--- src/rtl/uart_pkg.sv ---
// Shared UART definitions: default data width, tx feeder FSM states, FIFO depth helper.
// Used by uart_tx_fifo_ctrl (optional feature macro: UART_TX_FIFO_OVF_EN).
package uart_pkg;

    localparam int unsigned DBIT_DEFAULT = 8;

    typedef enum logic [1:0] {
        ST_IDLE  = 2'd0,
        ST_START = 2'd1,
        ST_WAIT  = 2'd2
    } state_t;

    function automatic int unsigned fifo_depth(input int unsigned addr_w);
        return 32'd1 << addr_w;
    endfunction

endpackage

--- src/rtl/uart_tx_fifo_ctrl_if.sv ---
// Host-write / uart_tx handshake bundle for uart_tx_fifo_ctrl.
// The overflow flag exists only when UART_TX_FIFO_OVF_EN is defined.
interface uart_tx_fifo_ctrl_if
    import uart_pkg::*;
#(
    parameter int unsigned DBIT = DBIT_DEFAULT
);

    logic            wr_en;
    logic [DBIT-1:0] wr_data;
    logic            full;
    logic            empty;
    logic            busy;
    logic            tx_start;
    logic [DBIT-1:0] din;
    logic            tx_done_tick;
`ifdef UART_TX_FIFO_OVF_EN
    logic            overflow;

    modport master (
        output wr_en, wr_data, tx_done_tick,
        input  full, empty, busy, tx_start, din, overflow
    );
    modport slave (
        input  wr_en, wr_data, tx_done_tick,
        output full, empty, busy, tx_start, din, overflow
    );
`else
    modport master (
        output wr_en, wr_data, tx_done_tick,
        input  full, empty, busy, tx_start, din
    );
    modport slave (
        input  wr_en, wr_data, tx_done_tick,
        output full, empty, busy, tx_start, din
    );
`endif

endinterface

--- src/rtl/uart_tx_fifo_ctrl_fifo.sv ---
// uart_fifo: synchronous register-array FIFO; full/empty are registered from the next count.
// Writes while full and reads while empty are ignored.
module uart_fifo
    import uart_pkg::*;
#(
    parameter int unsigned DBIT   = DBIT_DEFAULT,
    parameter int unsigned ADDR_W = 4
) (
    input  logic            clk,
    input  logic            reset,
    input  logic            wr,
    input  logic [DBIT-1:0] wr_data,
    input  logic            rd,
    output logic [DBIT-1:0] rd_data,
    output logic            full,
    output logic            empty,
    output logic [ADDR_W:0] count
);

    localparam int unsigned    DEPTH    = fifo_depth(ADDR_W);
    localparam logic [ADDR_W:0] FULL_CNT = {1'b1, {ADDR_W{1'b0}}};

    logic [DBIT-1:0]   mem [DEPTH];
    logic [ADDR_W-1:0] wr_ptr;
    logic [ADDR_W-1:0] rd_ptr;
    logic [ADDR_W:0]   count_q;
    logic [ADDR_W:0]   count_next;
    logic              full_q;
    logic              empty_q;
    logic              do_wr;
    logic              do_rd;

    assign do_wr = wr && !full_q;
    assign do_rd = rd && !empty_q;

    always_comb begin
        count_next = count_q;
        case ({do_wr, do_rd})
            2'b10:   count_next = count_q + (ADDR_W+1)'(1);
            2'b01:   count_next = count_q - (ADDR_W+1)'(1);
            default: count_next = count_q;
        endcase
    end

    always_ff @(posedge clk) begin
        if (reset) begin
            wr_ptr  <= '0;
            rd_ptr  <= '0;
            count_q <= '0;
            full_q  <= 1'b0;
            empty_q <= 1'b1;
        end else begin
            if (do_wr) wr_ptr <= wr_ptr + ADDR_W'(1);
            if (do_rd) rd_ptr <= rd_ptr + ADDR_W'(1);
            count_q <= count_next;
            full_q  <= (count_next == FULL_CNT);
            empty_q <= (count_next == '0);
        end
    end

    // Storage needs no reset: stale entries are unreachable once pointers clear.
    always_ff @(posedge clk) begin
        if (do_wr) mem[wr_ptr] <= wr_data;
    end

    assign rd_data = mem[rd_ptr];
    assign full    = full_q;
    assign empty   = empty_q;
    assign count   = count_q;

endmodule

--- src/rtl/uart_tx_fifo_ctrl.sv ---
// Feeds uart_tx from a host-written FIFO: pop, pulse tx_start, wait for tx_done_tick.
// Define UART_TX_FIFO_OVF_EN to add a sticky overflow flag for writes dropped while full.
module uart_tx_fifo_ctrl
    import uart_pkg::*;
#(
    parameter int unsigned DBIT   = DBIT_DEFAULT,
    parameter int unsigned ADDR_W = 4
) (
    input logic               clk,
    input logic               reset,
    uart_tx_fifo_ctrl_if.slave bus
);

    logic [DBIT-1:0] rd_data;
    logic            fifo_full;
    logic            fifo_empty;
    logic [ADDR_W:0] fifo_count;
    logic            pop;
    logic [DBIT-1:0] din_q;
    state_t          state;
    state_t          state_next;

    // count and the registered empty flag always agree; count is used for the pop decision
    assign pop = (state == ST_IDLE) && (fifo_count != '0);

    uart_fifo #(
        .DBIT   (DBIT),
        .ADDR_W (ADDR_W)
    ) u_fifo (
        .clk     (clk),
        .reset   (reset),
        .wr      (bus.wr_en),
        .wr_data (bus.wr_data),
        .rd      (pop),
        .rd_data (rd_data),
        .full    (fifo_full),
        .empty   (fifo_empty),
        .count   (fifo_count)
    );

    always_ff @(posedge clk) begin
        if (reset) state <= ST_IDLE;
        else       state <= state_next;
    end

    always_comb begin
        state_next = state;
        case (state)
            ST_IDLE:  if (pop) state_next = ST_START;
            ST_START: state_next = ST_WAIT;
            ST_WAIT:  if (bus.tx_done_tick) state_next = ST_IDLE;
            default:  state_next = ST_IDLE;
        endcase
    end

    always_ff @(posedge clk) begin
        if (reset)    din_q <= '0;
        else if (pop) din_q <= rd_data;
    end

`ifdef UART_TX_FIFO_OVF_EN
    logic overflow_q;

    always_ff @(posedge clk) begin
        if (reset)                        overflow_q <= 1'b0;
        else if (bus.wr_en && fifo_full)  overflow_q <= 1'b1;
    end

    assign bus.overflow = overflow_q;
`endif

    assign bus.full     = fifo_full;
    assign bus.empty    = fifo_empty;
    assign bus.busy     = (state != ST_IDLE);
    assign bus.tx_start = (state == ST_START);
    assign bus.din      = din_q;

endmodule
--- src/flat_wrapper.sv ---
// flat-port wrapper written by rule: the top's interface ports become plain ports
module uart_tx_fifo_ctrl_flat import uart_pkg::*;
#(
    parameter int unsigned DBIT   = DBIT_DEFAULT,
    parameter int unsigned ADDR_W = 4
)
  (clk, reset, bus_wr_en, bus_wr_data, bus_tx_done_tick, bus_full, bus_empty, bus_busy, bus_tx_start, bus_din);
  uart_tx_fifo_ctrl_if #(.DBIT(DBIT)) bus_i ();
  input logic clk;
  input logic reset;
  input wire logic [$bits(bus_i.wr_en)-1:0] bus_wr_en;
  input wire logic [$bits(bus_i.wr_data)-1:0] bus_wr_data;
  input wire logic [$bits(bus_i.tx_done_tick)-1:0] bus_tx_done_tick;
  output wire logic [$bits(bus_i.full)-1:0] bus_full;
  output wire logic [$bits(bus_i.empty)-1:0] bus_empty;
  output wire logic [$bits(bus_i.busy)-1:0] bus_busy;
  output wire logic [$bits(bus_i.tx_start)-1:0] bus_tx_start;
  output wire logic [$bits(bus_i.din)-1:0] bus_din;
  assign bus_i.wr_en = bus_wr_en;
  assign bus_i.wr_data = bus_wr_data;
  assign bus_i.tx_done_tick = bus_tx_done_tick;
  assign bus_full = bus_i.full;
  assign bus_empty = bus_i.empty;
  assign bus_busy = bus_i.busy;
  assign bus_tx_start = bus_i.tx_start;
  assign bus_din = bus_i.din;
  uart_tx_fifo_ctrl #(.DBIT(DBIT), .ADDR_W(ADDR_W)) u_core (.clk(clk), .reset(reset), .bus(bus_i));
endmodule
--- config.mk ---
export PLATFORM = ihp-sg13g2
export DESIGN_NAME = uart_tx_fifo_ctrl_flat
export DESIGN_NICKNAME = d
export VERILOG_FILES = /design/src/rtl/uart_pkg.sv /design/src/rtl/uart_tx_fifo_ctrl_if.sv /design/src/rtl/uart_tx_fifo_ctrl_fifo.sv /design/src/rtl/uart_tx_fifo_ctrl.sv /design/src/flat_wrapper.sv
export SDC_FILE = /design/constraint.sdc
export NUM_CORES = 1
export LEC_CHECK = 0
export CORE_MARGIN = 17
export CORE_UTILIZATION = 30
export DETAILED_ROUTE_END_ITERATION = 7
export DONT_BUFFER_PORTS = 1
export GPL_TIMING_DRIVEN = 0
export SYNTH_ARGS = -nofsm -noshare
export SYNTH_HDL_FRONTEND = slang
export SYNTH_SLANG_ARGS = --single-unit
--- constraint.sdc ---
create_clock -name clk -period 3.6 [get_ports clk]
set_input_delay 0.36 -clock clk [delete_from_list [all_inputs] [get_ports clk]]
set_output_delay 0.36 -clock clk [all_outputs]
set_load 0.05 [all_outputs]
==> results.rst, run 1 <==
.. list-table::
   :header-rows: 1

   * - Metric
     - Value
   * - Total routing resource utilization after global routing
     - 5.49%
   * - Number of antenna violations at the first check in global routing
     - 0
   * - Total die area
     - 58200 µm²
   * - Number of clock sinks seen by CTS
     - 153
   * - Crit path required time
     - between 3 and 4 ns
   * - Synthesized instance count
     - roughly 510
   * - Clock period minus worst slack
     - roughly 2.1 ns
   * - Largest cells by area after synthesis
     - dfrbpq_1 (58%), mux2_1 (18%), mux4_1 (9.5%)
   * - Buffers added on ports
     - 0
   * - Number of buffers on the longest clock path
     - 3
   * - Total number of H-tree levels
     - 5
   * - Cell with the largest stage delay on the worst path
     - buf_1
   * - Kind of capture point of the worst setup path
     - flop
   * - Via count normalized by instance count
     - 5.81
   * - Global-route wire length before repair
     - around 35000 µm
   * - Clock-pin slew of the registers on the worst-case setup and hold paths
     - 0.02 ns
   * - Category of the most critical setup path
     - flop to flop
   * - Power Dens Cells
     - roughly 350 nW/µm²
   * - Synth unique cells
     - 34
   * - Maximum fanout along the worst path
     - 8
   * - Core footprint
     - 42100 µm²
   * - Worst clock skew on the final layout
     - 0.00440 ns
   * - Initial core utilization
     - 30.6%
   * - Final routed wirelength across all metal layers
     - 23100 µm
   * - Setup repair after global routing missed its margin
     - no
   * - Clk Tree Root Cell
     - buf_8
   * - Resized Gates After CTS
     - 0
   * - TritonCTS buffer count
     - around 50
   * - CTS hold repair buffers
     - 0
   * - Hold/Removal Path Class
     - input pin to flop
   * - Latest clock arrival within the worst-skew pair
     - 0.37 ns
   * - Syn avg cell area
     - 25.0 µm²
   * - RePlAce Congestion
     - 0.456
   * - Critical Path, Cell by Cell
     - buf_2 > buf_1 > buf_2 > buf_1 > mux4_1 > a22oi_1 > nand2_1 > a22oi_1 > inv_1
   * - Count of placed standard cells including taps
     - 686
   * - Via count of the first global-routing pass
     - around 4600
   * - Count of final max-slew check failures
     - 0
   * - Pin count of the biggest net entering global routing
     - 17
   * - Number of buffer and inverter stages on the critical path
     - 5
   * - Final std cells w/o fill
     - 742
   * - Cell type with the largest total area after synthesis
     - dfrbpq_1
   * - CTS tree
     - done
   * - Post-route antenna net violation count
     - 0
   * - Height of the die
     - 241 µm
   * - Total number of placement rows
     - 54
   * - Startpoint type of the worst setup path
     - flop
   * - Fin. Hold Viols
     - 0
   * - Final number of setup-violating endpoints
     - 0
   * - Sequential element share of the synthesized area
     - 58.2%
   * - Setup repair bufs after CTS
     - 0
   * - Area fraction of the dominant cell type after synthesis
     - 58.2%
   * - Detailed-placement wirelength estimate
     - 16400 µm
   * - Die boundary width
     - 241 µm
   * - Place WS
     - 1.47 ns
   * - Routed wire per std cell
     - 31.1 µm
   * - Post-route worst setup slack
     - 1.50 ns
   * - Count of antenna diodes in the layout
     - 0
   * - Final core area utilization
     - 37.2%
   * - Share of final-layout standard cells stronger than drive strength 1
     - 8.09%
   * - Well Taps
     - 0
   * - Maximum ir drop on the vdd rail
     - 3.83 mV
   * - Syn. warnings
     - 1
   * - Setup_tns
     - 0 ns
   * - DRC marker count from the first detailed-route iteration
     - 199
   * - Fmax
     - around 0.48 GHz
   * - DR vias
     - between 4000 and 5000
   * - Number of max-cap violations
     - 0
   * - Static Leakage
     - between 1500 and 2000 nW
   * - Slew margin rel.
     - between 80 and 90%
   * - Status
     - finished with violations
   * - Stage delay of the slowest cell on the critical path
     - 0.40 ns
   * - Crit path max-delay family
     - buffers and inverters
   * - Violations in the final reports
     - fanout limit
   * - Register bit total from synthesis
     - approximately 150
   * - Post-route DRC
     - 0
   * - Transition time of the tightest slew-check pin
     - 0.491 ns
   * - Overflow after GRT
     - 0
   * - Part of the cycle the worst path needs
     - roughly three fifths
   * - Final nets
     - 749
   * - Boundary pin count
     - 24
   * - Critical path arrival
     - about 2.4 ns
   * - Max-fanout violation count
     - 1
   * - First-pass detailed-route iteration total
     - 4
   * - Netlist Area Pre-Place
     - 12900 µm²
   * - Layout overhead on the synthesized area
     - 21.7%
## cell usage after synthesis
cell      count
dfrbpq_1    153
mux2_1      129
buf_1        49
mux4_1       32
a22oi_1      25
nor2_1       25
nand2_1      15
inv_1        14
a21oi_1       9
nor2b_1       6
nor3_1        6
xnor2_1       6
nor4_1        5
o21ai_1       5
xor2_1        5
buf_2         4
or2_1         4
nand3_1       3
a21o_1        2
buf_4         2
nand2b_1      2
a21oi_2       1
a221oi_1      1
and2_1        1
and3_1        1
buf_16        1
nand3b_1      1
nand4_1       1
nor2_2        1
nor4_2        1
or3_1         1
or3_2         1
or4_1         1
tiehi         1
## registers in the layout, summed over array words and instances, names as in the netlist
| register | cells |
|---|---|
| u_core.u_fifo.mem | 128 |
| u_core.bus.din | 8 |
| u_core.u_fifo.count | 5 |
| u_core.u_fifo.rd_ptr | 4 |
| u_core.u_fifo.wr_ptr | 4 |
| u_core.state | 2 |
| u_core.u_fifo.empty | 1 |
| u_core.u_fifo.full | 1 |
## path summary, 6_finish.rpt
path	end	from	slack [ns]	cells past startpoint
worst min register to register	u_core.u_fifo.mem[6][2]	u_core.u_fifo.mem[6][2]	0.31	1
worst max-delay path	u_core.bus.din[4]	u_core.u_fifo.rd_ptr[0]	1.50	9
worst min-delay path	u_core.state[1]	bus_tx_done_tick	0.16	3
worst max register to register	u_core.bus.din[4]	u_core.u_fifo.rd_ptr[0]	1.50	9
## report_power, final
group | internal [W] | switching, W
Combinational | 0.000504 | 0.000389
Sequential | 0.00263 | 0.000126
Clock | 0.00132 | 0.000590
Total | 0.00445 | 0.00110
## final cells by class
| cell class | instances | area, µm² |
|---|---|---|
| Buffer | 56 | 466 |
| Clock inverter | 7 | 38.1 |
| Timing Repair Buffer | 20 | 145 |
| Clock buffer | 49 | 1500 |
| Tie cell | 153 | 1110 |
| Fill cell | 2557 | 26500 |
| Sequential cell | 153 | 7500 |
| Inverter | 14 | 76.2 |
| Multi-Input combinational cell | 290 | 4830 |
## worst min-delay path: cells and delay by family
family,cells,cell delay [ns]
AND/OR/NAND/NOR,2,0.06
AO/OA/AOI/OAI,1,0.07
## routing by layer
metal	routed length (µm)	track usage (%)
Metal5	0	0
Metal4	551	0.165
Metal2	11800	12.9
Metal3	10800	9.28
## stage by stage
step / instance area [µm²] / power (W) / hold slack [ns]
floorplan: 14000 / 0.00346 / 0.299
global placement: 14000 / 0.00364 / 0.308
detailed placement: 14100 / 0.00367 / 0.309
CTS: 15700 / 0.00559 / 0.142
global route: 15700 / 0.00575 / 0.135
finish: 15700 / 0.00556 / 0.160
## cell usage in the layout, fill, tap and decap left out
cell type / n
and3_1: 1
a21oi_2: 1
tiehi: 153
nor2_2: 1
nand3b_1: 1
nor4_2: 1
or3_2: 1
buf_2: 4
a22oi_1: 25
xor2_1: 5
inv_1: 21
dfrbpq_1: 153
nand2b_1: 2
xnor2_1: 6
mux4_1: 32
buf_1: 69
or3_1: 1
nor2_1: 25
nor2b_1: 6
mux2_1: 129
buf_8: 33
nand4_1: 1
buf_16: 17
a21o_1: 2
nor4_1: 5
nor3_1: 6
nand3_1: 3
a21oi_1: 9
or4_1: 1
a221oi_1: 1
buf_4: 2
o21ai_1: 5
and2_1: 1
nand2_1: 15
or2_1: 4
## kinds of logic (layout without fill, tap and decap cells)
| logic type | Yosys count | after routing | synth area share [%] |
|---|---|---|---|
| other | 1 | 153 | 0.0564 |
| buffers and inverters | 70 | 146 | 4.21 |
| muxes | 161 | 161 | 27.7 |
| DFF | 153 | 153 | 58.2 |
| AOI/OAI and AO/OA | 43 | 43 | 3.52 |
| xor gates and xnor gates | 11 | 11 | 1.24 |
| and+or+nand+nor | 75 | 75 | 5.09 |
Note: power is estimated with default switching activity, not from simulation.
==> inputs of run 2 (changes only) <==
==> constraint.sdc (replaced) <==
create_clock -name clk -period 2.05 [get_ports clk]
set_input_delay 0.205 -clock clk [delete_from_list [all_inputs] [get_ports clk]]
set_output_delay 0.205 -clock clk [all_outputs]
set_load 0.05 [all_outputs]
==> run 2 against run 1 <==
Against the previous run:
- the run still ends with fanout limit unresolved
- combinational power rose by 75%
- sequential cell count did not move
- non-clock buffer count up 1
- core utilization up 0.052 points
- die area is the same
- critical path depth unchanged
- global-route usage about the same
- sequential power rose by 76%
- clock skew fell by 0.00051 ns
- final area up 0.14%
- critical endpoint is now u_core.u_fifo.mem[7][6]
==> results.rst, run 2 (synthesis results as in run 1) <==
.. list-table::
   :header-rows: 1

   * - Metric
     - Value
   * - Share of final-layout standard cells stronger than drive strength 1
     - 8.48% (+0.39 points)
   * - Number of max-cap violations
     - 0 (unchanged)
   * - Number of antenna violations at the first check in global routing
     - 0 (unchanged)
   * - Transition time of the tightest slew-check pin
     - 0.535 ns (+0.0445 ns)
   * - Crit path max-delay family
     - buffers and inverters
   * - Via count normalized by instance count
     - 5.80 (-0.18%)
   * - Total number of placement rows
     - 54 (unchanged)
   * - Max-fanout violation count
     - 1 (unchanged)
   * - DR vias
     - 4311 (-0.046%)
   * - Cell with the largest stage delay on the worst path
     - buf_1
   * - Number of buffer and inverter stages on the critical path
     - 5 (unchanged)
   * - Pin count of the biggest net entering global routing
     - 17 (unchanged)
   * - Violations in the final reports
     - fanout limit
   * - Number of buffers on the longest clock path
     - 3 (unchanged)
   * - Setup repair after global routing missed its margin
     - no
   * - Total routing resource utilization after global routing
     - 5.49% (about the same)
   * - Count of antenna diodes in the layout
     - 0 (unchanged)
   * - Clock period minus worst slack
     - 1.83 ns (-0.264 ns)
   * - Sequential Power Share
     - 49.6% (about the same)
   * - Total die area
     - 58200 µm² (unchanged)
   * - Final std cells w/o fill
     - 743 (+0.13%)
   * - Clk Tree Root Cell
     - buf_8
   * - Latest clock arrival within the worst-skew pair
     - 0.37 ns (about the same)
   * - Clock share of power
     - 34.4% (about the same)
   * - Final nets
     - 750 (+0.13%)
   * - TritonCTS buffer count
     - 49 (unchanged)
   * - Largest register by flop count
     - u_core.u_fifo.mem
   * - Routed wire per std cell
     - 31.0 µm (-0.21%)
   * - CTS tree
     - done
   * - Buffers added on ports
     - 0 (unchanged)
   * - Stage delay of the slowest cell on the critical path
     - 0.32 ns (-0.08 ns)
   * - Combinational group share of total power
     - 16.0% (about the same)
   * - Detailed-routed wire length on Metal4
     - 698 µm (+27%)
   * - Detailed-placement wirelength estimate
     - 16400 µm (unchanged)
   * - Via count of the first global-routing pass
     - 4642 (+0.13%)
   * - Final number of setup-violating endpoints
     - 0 (unchanged)
   * - Commonest cells after routing, fill and taps aside
     - dfrbpq_1 (153), tiehi (153), mux2_1 (129)
   * - First-pass detailed-route iteration total
     - 4 (unchanged)
   * - Boundary pin count
     - 24 (unchanged)
   * - Largest register FFs
     - 128 (unchanged)
   * - Overflow after GRT
     - 0 (unchanged)
   * - Initial core utilization
     - 30.6% (unchanged)
   * - Placed Area
     - 14100 µm² (unchanged)
   * - Slew margin rel.
     - 78.7% (-1.8 points)
   * - Routed length on Metal2
     - 11600 µm (-1.2%)
   * - Final design area excluding fillers
     - 15700 µm² (+0.14%)
   * - Critical Path, Cell by Cell
     - nor2b_1 > buf_4 > buf_1 > nand3_1 > buf_1 > nor2_1 > buf_1 > buf_1 > mux2_1
   * - Critical path arrival
     - 2.08 ns (-0.27 ns)
   * - Final core area utilization
     - 37.2% (+0.052 points)
   * - Total number of H-tree levels
     - 5 (unchanged)
   * - Clock-pin slew of the registers on the worst-case setup and hold paths
     - 0.03 ns (about the same)
   * - Height of the die
     - 241 µm (unchanged)
   * - Global-route wire length before repair
     - 35400 µm (about the same)
   * - Final-layout fill cell count
     - 2556 (-0.039%)
   * - Fmax
     - 0.546 GHz (+14%)
   * - Maximum ir drop on the vdd rail
     - 6.71 mV (+75%)
   * - Post-route DRC
     - 0 (unchanged)
   * - Well Taps
     - 0 (unchanged)
   * - Part of the cycle the worst path needs
     - 89.4% (+31 points)
   * - Category of the most critical setup path
     - flop to flop
   * - Cell-internal power
     - 0.00782 W (+76%)
   * - Static Leakage
     - 1750 nW (about the same)
   * - Kind of capture point of the worst setup path
     - flop
   * - Net load switching power
     - 0.00193 W (+75%)
   * - Layout overhead on the synthesized area
     - 21.8%
   * - Hold/Removal Path Class
     - input pin to flop
   * - Switching share of power
     - 19.8% (-0.055 points)
   * - Crit path required time
     - 2.30 ns (-1.55 ns)
   * - Number of clock sinks seen by CTS
     - 153 (unchanged)
   * - Min Hold Slack
     - 0.118 ns (-0.0426 ns)
   * - Fin. Hold Viols
     - 0 (unchanged)
   * - Core footprint
     - 42100 µm² (unchanged)
   * - Die boundary width
     - 241 µm (unchanged)
   * - Maximum fanout along the worst path
     - 8 (unchanged)
   * - Power Dens Cells
     - 622 nW/µm² (+75%)
   * - Final routed wirelength across all metal layers
     - 23100 µm (about the same)
   * - Count of final max-slew check failures
     - 0 (unchanged)
   * - Worst clock skew on the final layout
     - 0.00389 ns (-0.000512 ns)
   * - Count of placed standard cells including taps
     - 686 (unchanged)
   * - Status
     - finished with violations
   * - Metal3 routed WL
     - 10700 µm (-0.23%)
   * - Final Total Pwr
     - 0.00975 W (+75%)
   * - DRC marker count from the first detailed-route iteration
     - 194 (-2.5%)
   * - Most used cell, CP
     - buf_1
   * - Post-route antenna net violation count
     - 0 (unchanged)
   * - RePlAce Congestion
     - 0.456 (unchanged)
   * - Startpoint type of the worst setup path
     - flop
-- run 2: worst paths after layout --
check | from | to | slack (ns) | cells after the start
hold / removal | bus_wr_data[4] | u_core.u_fifo.mem[8][4] | 0.12 | 2
hold reg to reg | u_core.u_fifo.mem[6][2] | u_core.u_fifo.mem[6][2] | 0.31 | 1
setup reg to reg | u_core.u_fifo.full | u_core.u_fifo.mem[7][6] | 0.22 | 9
setup / recovery | u_core.u_fifo.full | u_core.u_fifo.mem[7][6] | 0.22 | 9
-- run 2: timing repair --
action / CTS / global route
cloned: 0 / 0
endpoints found under the setup margin: 6 / 6
hold buffers: 1 / 0
gates resized for setup: 1 / 2
endpoints found under the hold margin: 1 / 0
setup buffers: 0 / 0
-- run 2: power groups by stage --
stage | Sequential, W | Combinational (W) | Clock, W
2_1_floorplan | 0.00481 | 0.00126 | 0
3_3_place_gp | 0.00487 | 0.00152 | 0
3_5_place_dp | 0.00488 | 0.00157 | 0
4_1_cts | 0.00484 | 0.00158 | 0.00339
5_1_grt | 0.00487 | 0.00169 | 0.00354
6_report | 0.00484 | 0.00156 | 0.00336
-- run 2: metrics by stage --
step / setup TNS (ns) / setup slack, ns
6_report: 0 / 0.217
5_1_grt: 0 / 0.0463
4_1_cts: 0 / 0.00520
3_5_place_dp: -0.352 / -0.0785
3_3_place_gp: 0 / 0.482
2_1_floorplan: 0 / 0.787
-- run 2: cell type report --
cell class                 count  area, µm²  share of cell area [%]
buffer                        56        466                    2.97
clock buffer                  49       1500                    9.59
clock inverter                 7       38.1                   0.243
inverter                      14       76.2                   0.486
multi-input combinational    290       4830                    30.8
sequential                   153       7500                    47.8
tie                          153       1110                    7.08
timing repair buffer          21        167                    1.06
-- run 2: worst reg2reg max path: stages (launching register included) --
cell	delay, ns
dfrbpq_1	0.30
nor2b_1	0.10
buf_4	0.11
buf_1	0.17
nand3_1	0.12
buf_1	0.15
nor2_1	0.08
buf_1	0.13
buf_1	0.32
mux2_1	0.24
-- run 2: metal layers --
layer	part of all wire [%]	global-route usage, %
Metal5	0.026	0
Metal4	3.0	0.165
Metal3	47	9.29
Metal2	50	12.9
==> inputs of run 3 (changes only) <==
==> constraint.sdc (replaced) <==
create_clock -name clk -period 2 [get_ports clk]
set_input_delay 0.2 -clock clk [delete_from_list [all_inputs] [get_ports clk]]
set_output_delay 0.2 -clock clk [all_outputs]
set_load 0.05 [all_outputs]
==> run 3 against run 2 <==
Against the previous run:
- the flow still finishes with violations (fanout limit)
- clock power rose by 2%
- register-to-register slack improved by 0.03 ns
- non-clock buffer count did not move
- total power rose by 2.6%
- largest power group unchanged
==> results.rst, run 3 (synthesis results as in run 1) <==
.. list-table::
   :header-rows: 1

   * - Metric
     - Value
   * - Max-fanout violation count
     - 1 (unchanged)
   * - Detailed-placement wirelength estimate
     - 16400 µm (unchanged)
   * - Overflow after GRT
     - 0 (unchanged)
   * - DR vias
     - 4324 (+0.30%)
   * - Total number of placement rows
     - 54 (unchanged)
   * - Total die area
     - 58200 µm² (unchanged)
   * - Slew margin rel.
     - 78.5% (-0.20 points)
   * - Static Leakage
     - 1750 nW (about the same)
   * - Number of clock sinks seen by CTS
     - 153 (unchanged)
   * - DRC marker count from the first detailed-route iteration
     - 192 (-1.0%)
   * - Crit path required time
     - 2.25 ns (-0.05 ns)
   * - Total number of H-tree levels
     - 5 (unchanged)
   * - Setup repair after global routing missed its margin
     - no
   * - Final-layout fill cell count
     - 2557 (+0.039%)
   * - Category of the most critical setup path
     - flop to flop
   * - Commonest cells after routing, fill and taps aside
     - dfrbpq_1 (153), tiehi (153), mux2_1 (129)
   * - Metal3 routed WL
     - 10700 µm (about the same)
   * - Layout overhead on the synthesized area
     - 21.9% (about the same)
   * - Share of final-layout standard cells stronger than drive strength 1
     - 8.61% (+0.13 points)
   * - Routed wire per std cell
     - 31.1 µm (+0.19%)
   * - Total routing resource utilization after global routing
     - 5.49% (unchanged)
   * - Clock-pin slew of the registers on the worst-case setup and hold paths
     - 0.03 ns (about the same)
   * - Count of antenna diodes in the layout
     - 0 (unchanged)
   * - Multi-input gate area
     - 4830 µm² (unchanged)
   * - First-pass detailed-route iteration total
     - 4 (unchanged)
   * - Startpoint type of the worst setup path
     - flop
   * - Final design area excluding fillers
     - 15700 µm² (about the same)
   * - Worst clock skew on the final layout
     - 0.00391 ns (+0.0000212 ns)
   * - Detailed-routed wire length on Metal4
     - 506 µm (-28%)
   * - Clk Tree Root Cell
     - buf_8
   * - Critical Path, Cell by Cell
     - buf_2 > buf_2 > buf_2 > buf_1 > mux4_1 > a22oi_1 > nand2_1 > a22oi_1 > inv_1
   * - Number of buffers on the longest clock path
     - 3 (unchanged)
   * - Routed length on Metal2
     - 11800 µm (+2.0%)
   * - Min Hold Slack
     - 0.113 ns (-0.00520 ns)
   * - Largest register by flop count
     - u_core.u_fifo.mem
   * - Die boundary width
     - 241 µm (unchanged)
   * - Power Dens Cells
     - 638 nW/µm² (+2.6%)
   * - Fin. Hold Viols
     - 0 (unchanged)
   * - Cell with the largest stage delay on the worst path
     - mux4_1
   * - TritonCTS buffer count
     - 49 (unchanged)
   * - Highest routing layer actually used
     - Metal5
   * - Final number of setup-violating endpoints
     - 0 (unchanged)
   * - Post-route DRC
     - 0 (unchanged)
   * - RePlAce Congestion
     - 0.456 (unchanged)
   * - Maximum ir drop on the vdd rail
     - 6.88 mV (+2.5%)
   * - Post-route antenna net violation count
     - 0 (unchanged)
   * - Number of max-cap violations
     - 0 (unchanged)
   * - Kind of capture point of the worst setup path
     - flop
   * - Placed Area
     - 14100 µm² (unchanged)
   * - Fmax
     - 0.570 GHz (+4.5%)
   * - Well Taps
     - 0 (unchanged)
   * - Hold/Removal Path Class
     - input pin to flop
   * - Count of final max-slew check failures
     - 0 (unchanged)
   * - Initial core utilization
     - 30.6% (unchanged)
   * - Maximum fanout along the worst path
     - 8 (unchanged)
   * - Global-route wire length before repair
     - 35400 µm (about the same)
   * - Violations in the final reports
     - fanout limit
   * - Height of the die
     - 241 µm (unchanged)
   * - Latest clock arrival within the worst-skew pair
     - 0.37 ns (about the same)
   * - Buffers added on ports
     - 0 (unchanged)
   * - Final nets
     - 750 (unchanged)
   * - Via count of the first global-routing pass
     - 4644 (+0.043%)
   * - Final routed wirelength across all metal layers
     - 23100 µm (+0.19%)
   * - Final core area utilization
     - 37.2% (about the same)
   * - Critical path arrival
     - 2.01 ns (-0.07 ns)
   * - Status
     - finished with violations
   * - Boundary pin count
     - 24 (unchanged)
   * - Part of the cycle the worst path needs
     - 87.7% (-1.7 points)
   * - Clock period minus worst slack
     - 1.75 ns (-0.0787 ns)
   * - Area occupied by registers
     - 7500 µm² (unchanged)
   * - Pin count of the biggest net entering global routing
     - 17 (unchanged)
   * - Final Total Pwr
     - 0.0100 W (+2.6%)
   * - Number of antenna violations at the first check in global routing
     - 0 (unchanged)
   * - Transition time of the tightest slew-check pin
     - 0.540 ns (+0.00491 ns)
   * - Setup repair bufs after CTS
     - 0 (unchanged)
   * - CTS tree
     - done
   * - Core footprint
     - 42100 µm² (unchanged)
   * - Via count normalized by instance count
     - 5.82 (+0.30%)
   * - Most used cell, CP
     - buf_2
   * - Largest register FFs
     - 128 (unchanged)
   * - Stage delay of the slowest cell on the critical path
     - 0.33 ns (about the same)
run 3: path summary, 6_finish.rpt:
kind | from | endpoint | slack, ns | cells after the start
max reg2reg | u_core.u_fifo.rd_ptr[0] | u_core.bus.din[4] | 0.25 | 9
max | u_core.u_fifo.rd_ptr[0] | u_core.bus.din[4] | 0.25 | 9
min reg2reg | u_core.u_fifo.mem[6][2] | u_core.u_fifo.mem[6][2] | 0.31 | 1
min | bus_wr_data[0] | u_core.u_fifo.mem[2][0] | 0.11 | 2
run 3: final cells by class:
class	instances	share of cell area (%)
multi-input cells	290	30.8
tie cells	153	7.08
clock buffers	49	9.59
clock inverters	7	0.243
plain buffers	56	2.97
inverters	14	0.486
repair buffers	21	1.08
flip-flops and latches	153	47.8
run 3: what timing repair did:
item                                    CTS  global route
endpoints found under the setup margin    7             6
hold buffers                              1             0
endpoints found under the hold margin     1             0
resized for setup                         2             2
run 3: critical path: cells and delay by family, from the launching register on:
kind	cells	cell delay [ns]
AOI/OAI and AO/OA	2	0.18
buffers and inverters	5	0.86
DFF	1	0.17
muxes	1	0.33
and+or+nand+nor	1	0.10
run 3: per-stage QoR:
| step | cells | setup slack (ns) | setup TNS [ns] |
|---|---|---|---|
| detailed placement | 686 | -0.128 | -0.687 |
| global placement | 666 | 0.432 | 0 |
| finish | 743 | 0.246 | 0 |
| CTS | 743 | 0.0619 | 0 |
| floorplan | 666 | 0.737 | 0 |
| global route | 743 | 0.111 | 0 |
run 3: where the power goes:
part	switching (W)	internal, W
combinational	0.000701	0.000907
clock	0.00106	0.00238
sequential	0.000227	0.00473
run 3: routing by layer:
layer	vias up	global-route usage [%]
Metal3	46	9.29
Metal2	1959	12.9
Metal1	2317	-
Metal5	-	0
Metal4	2	0.165
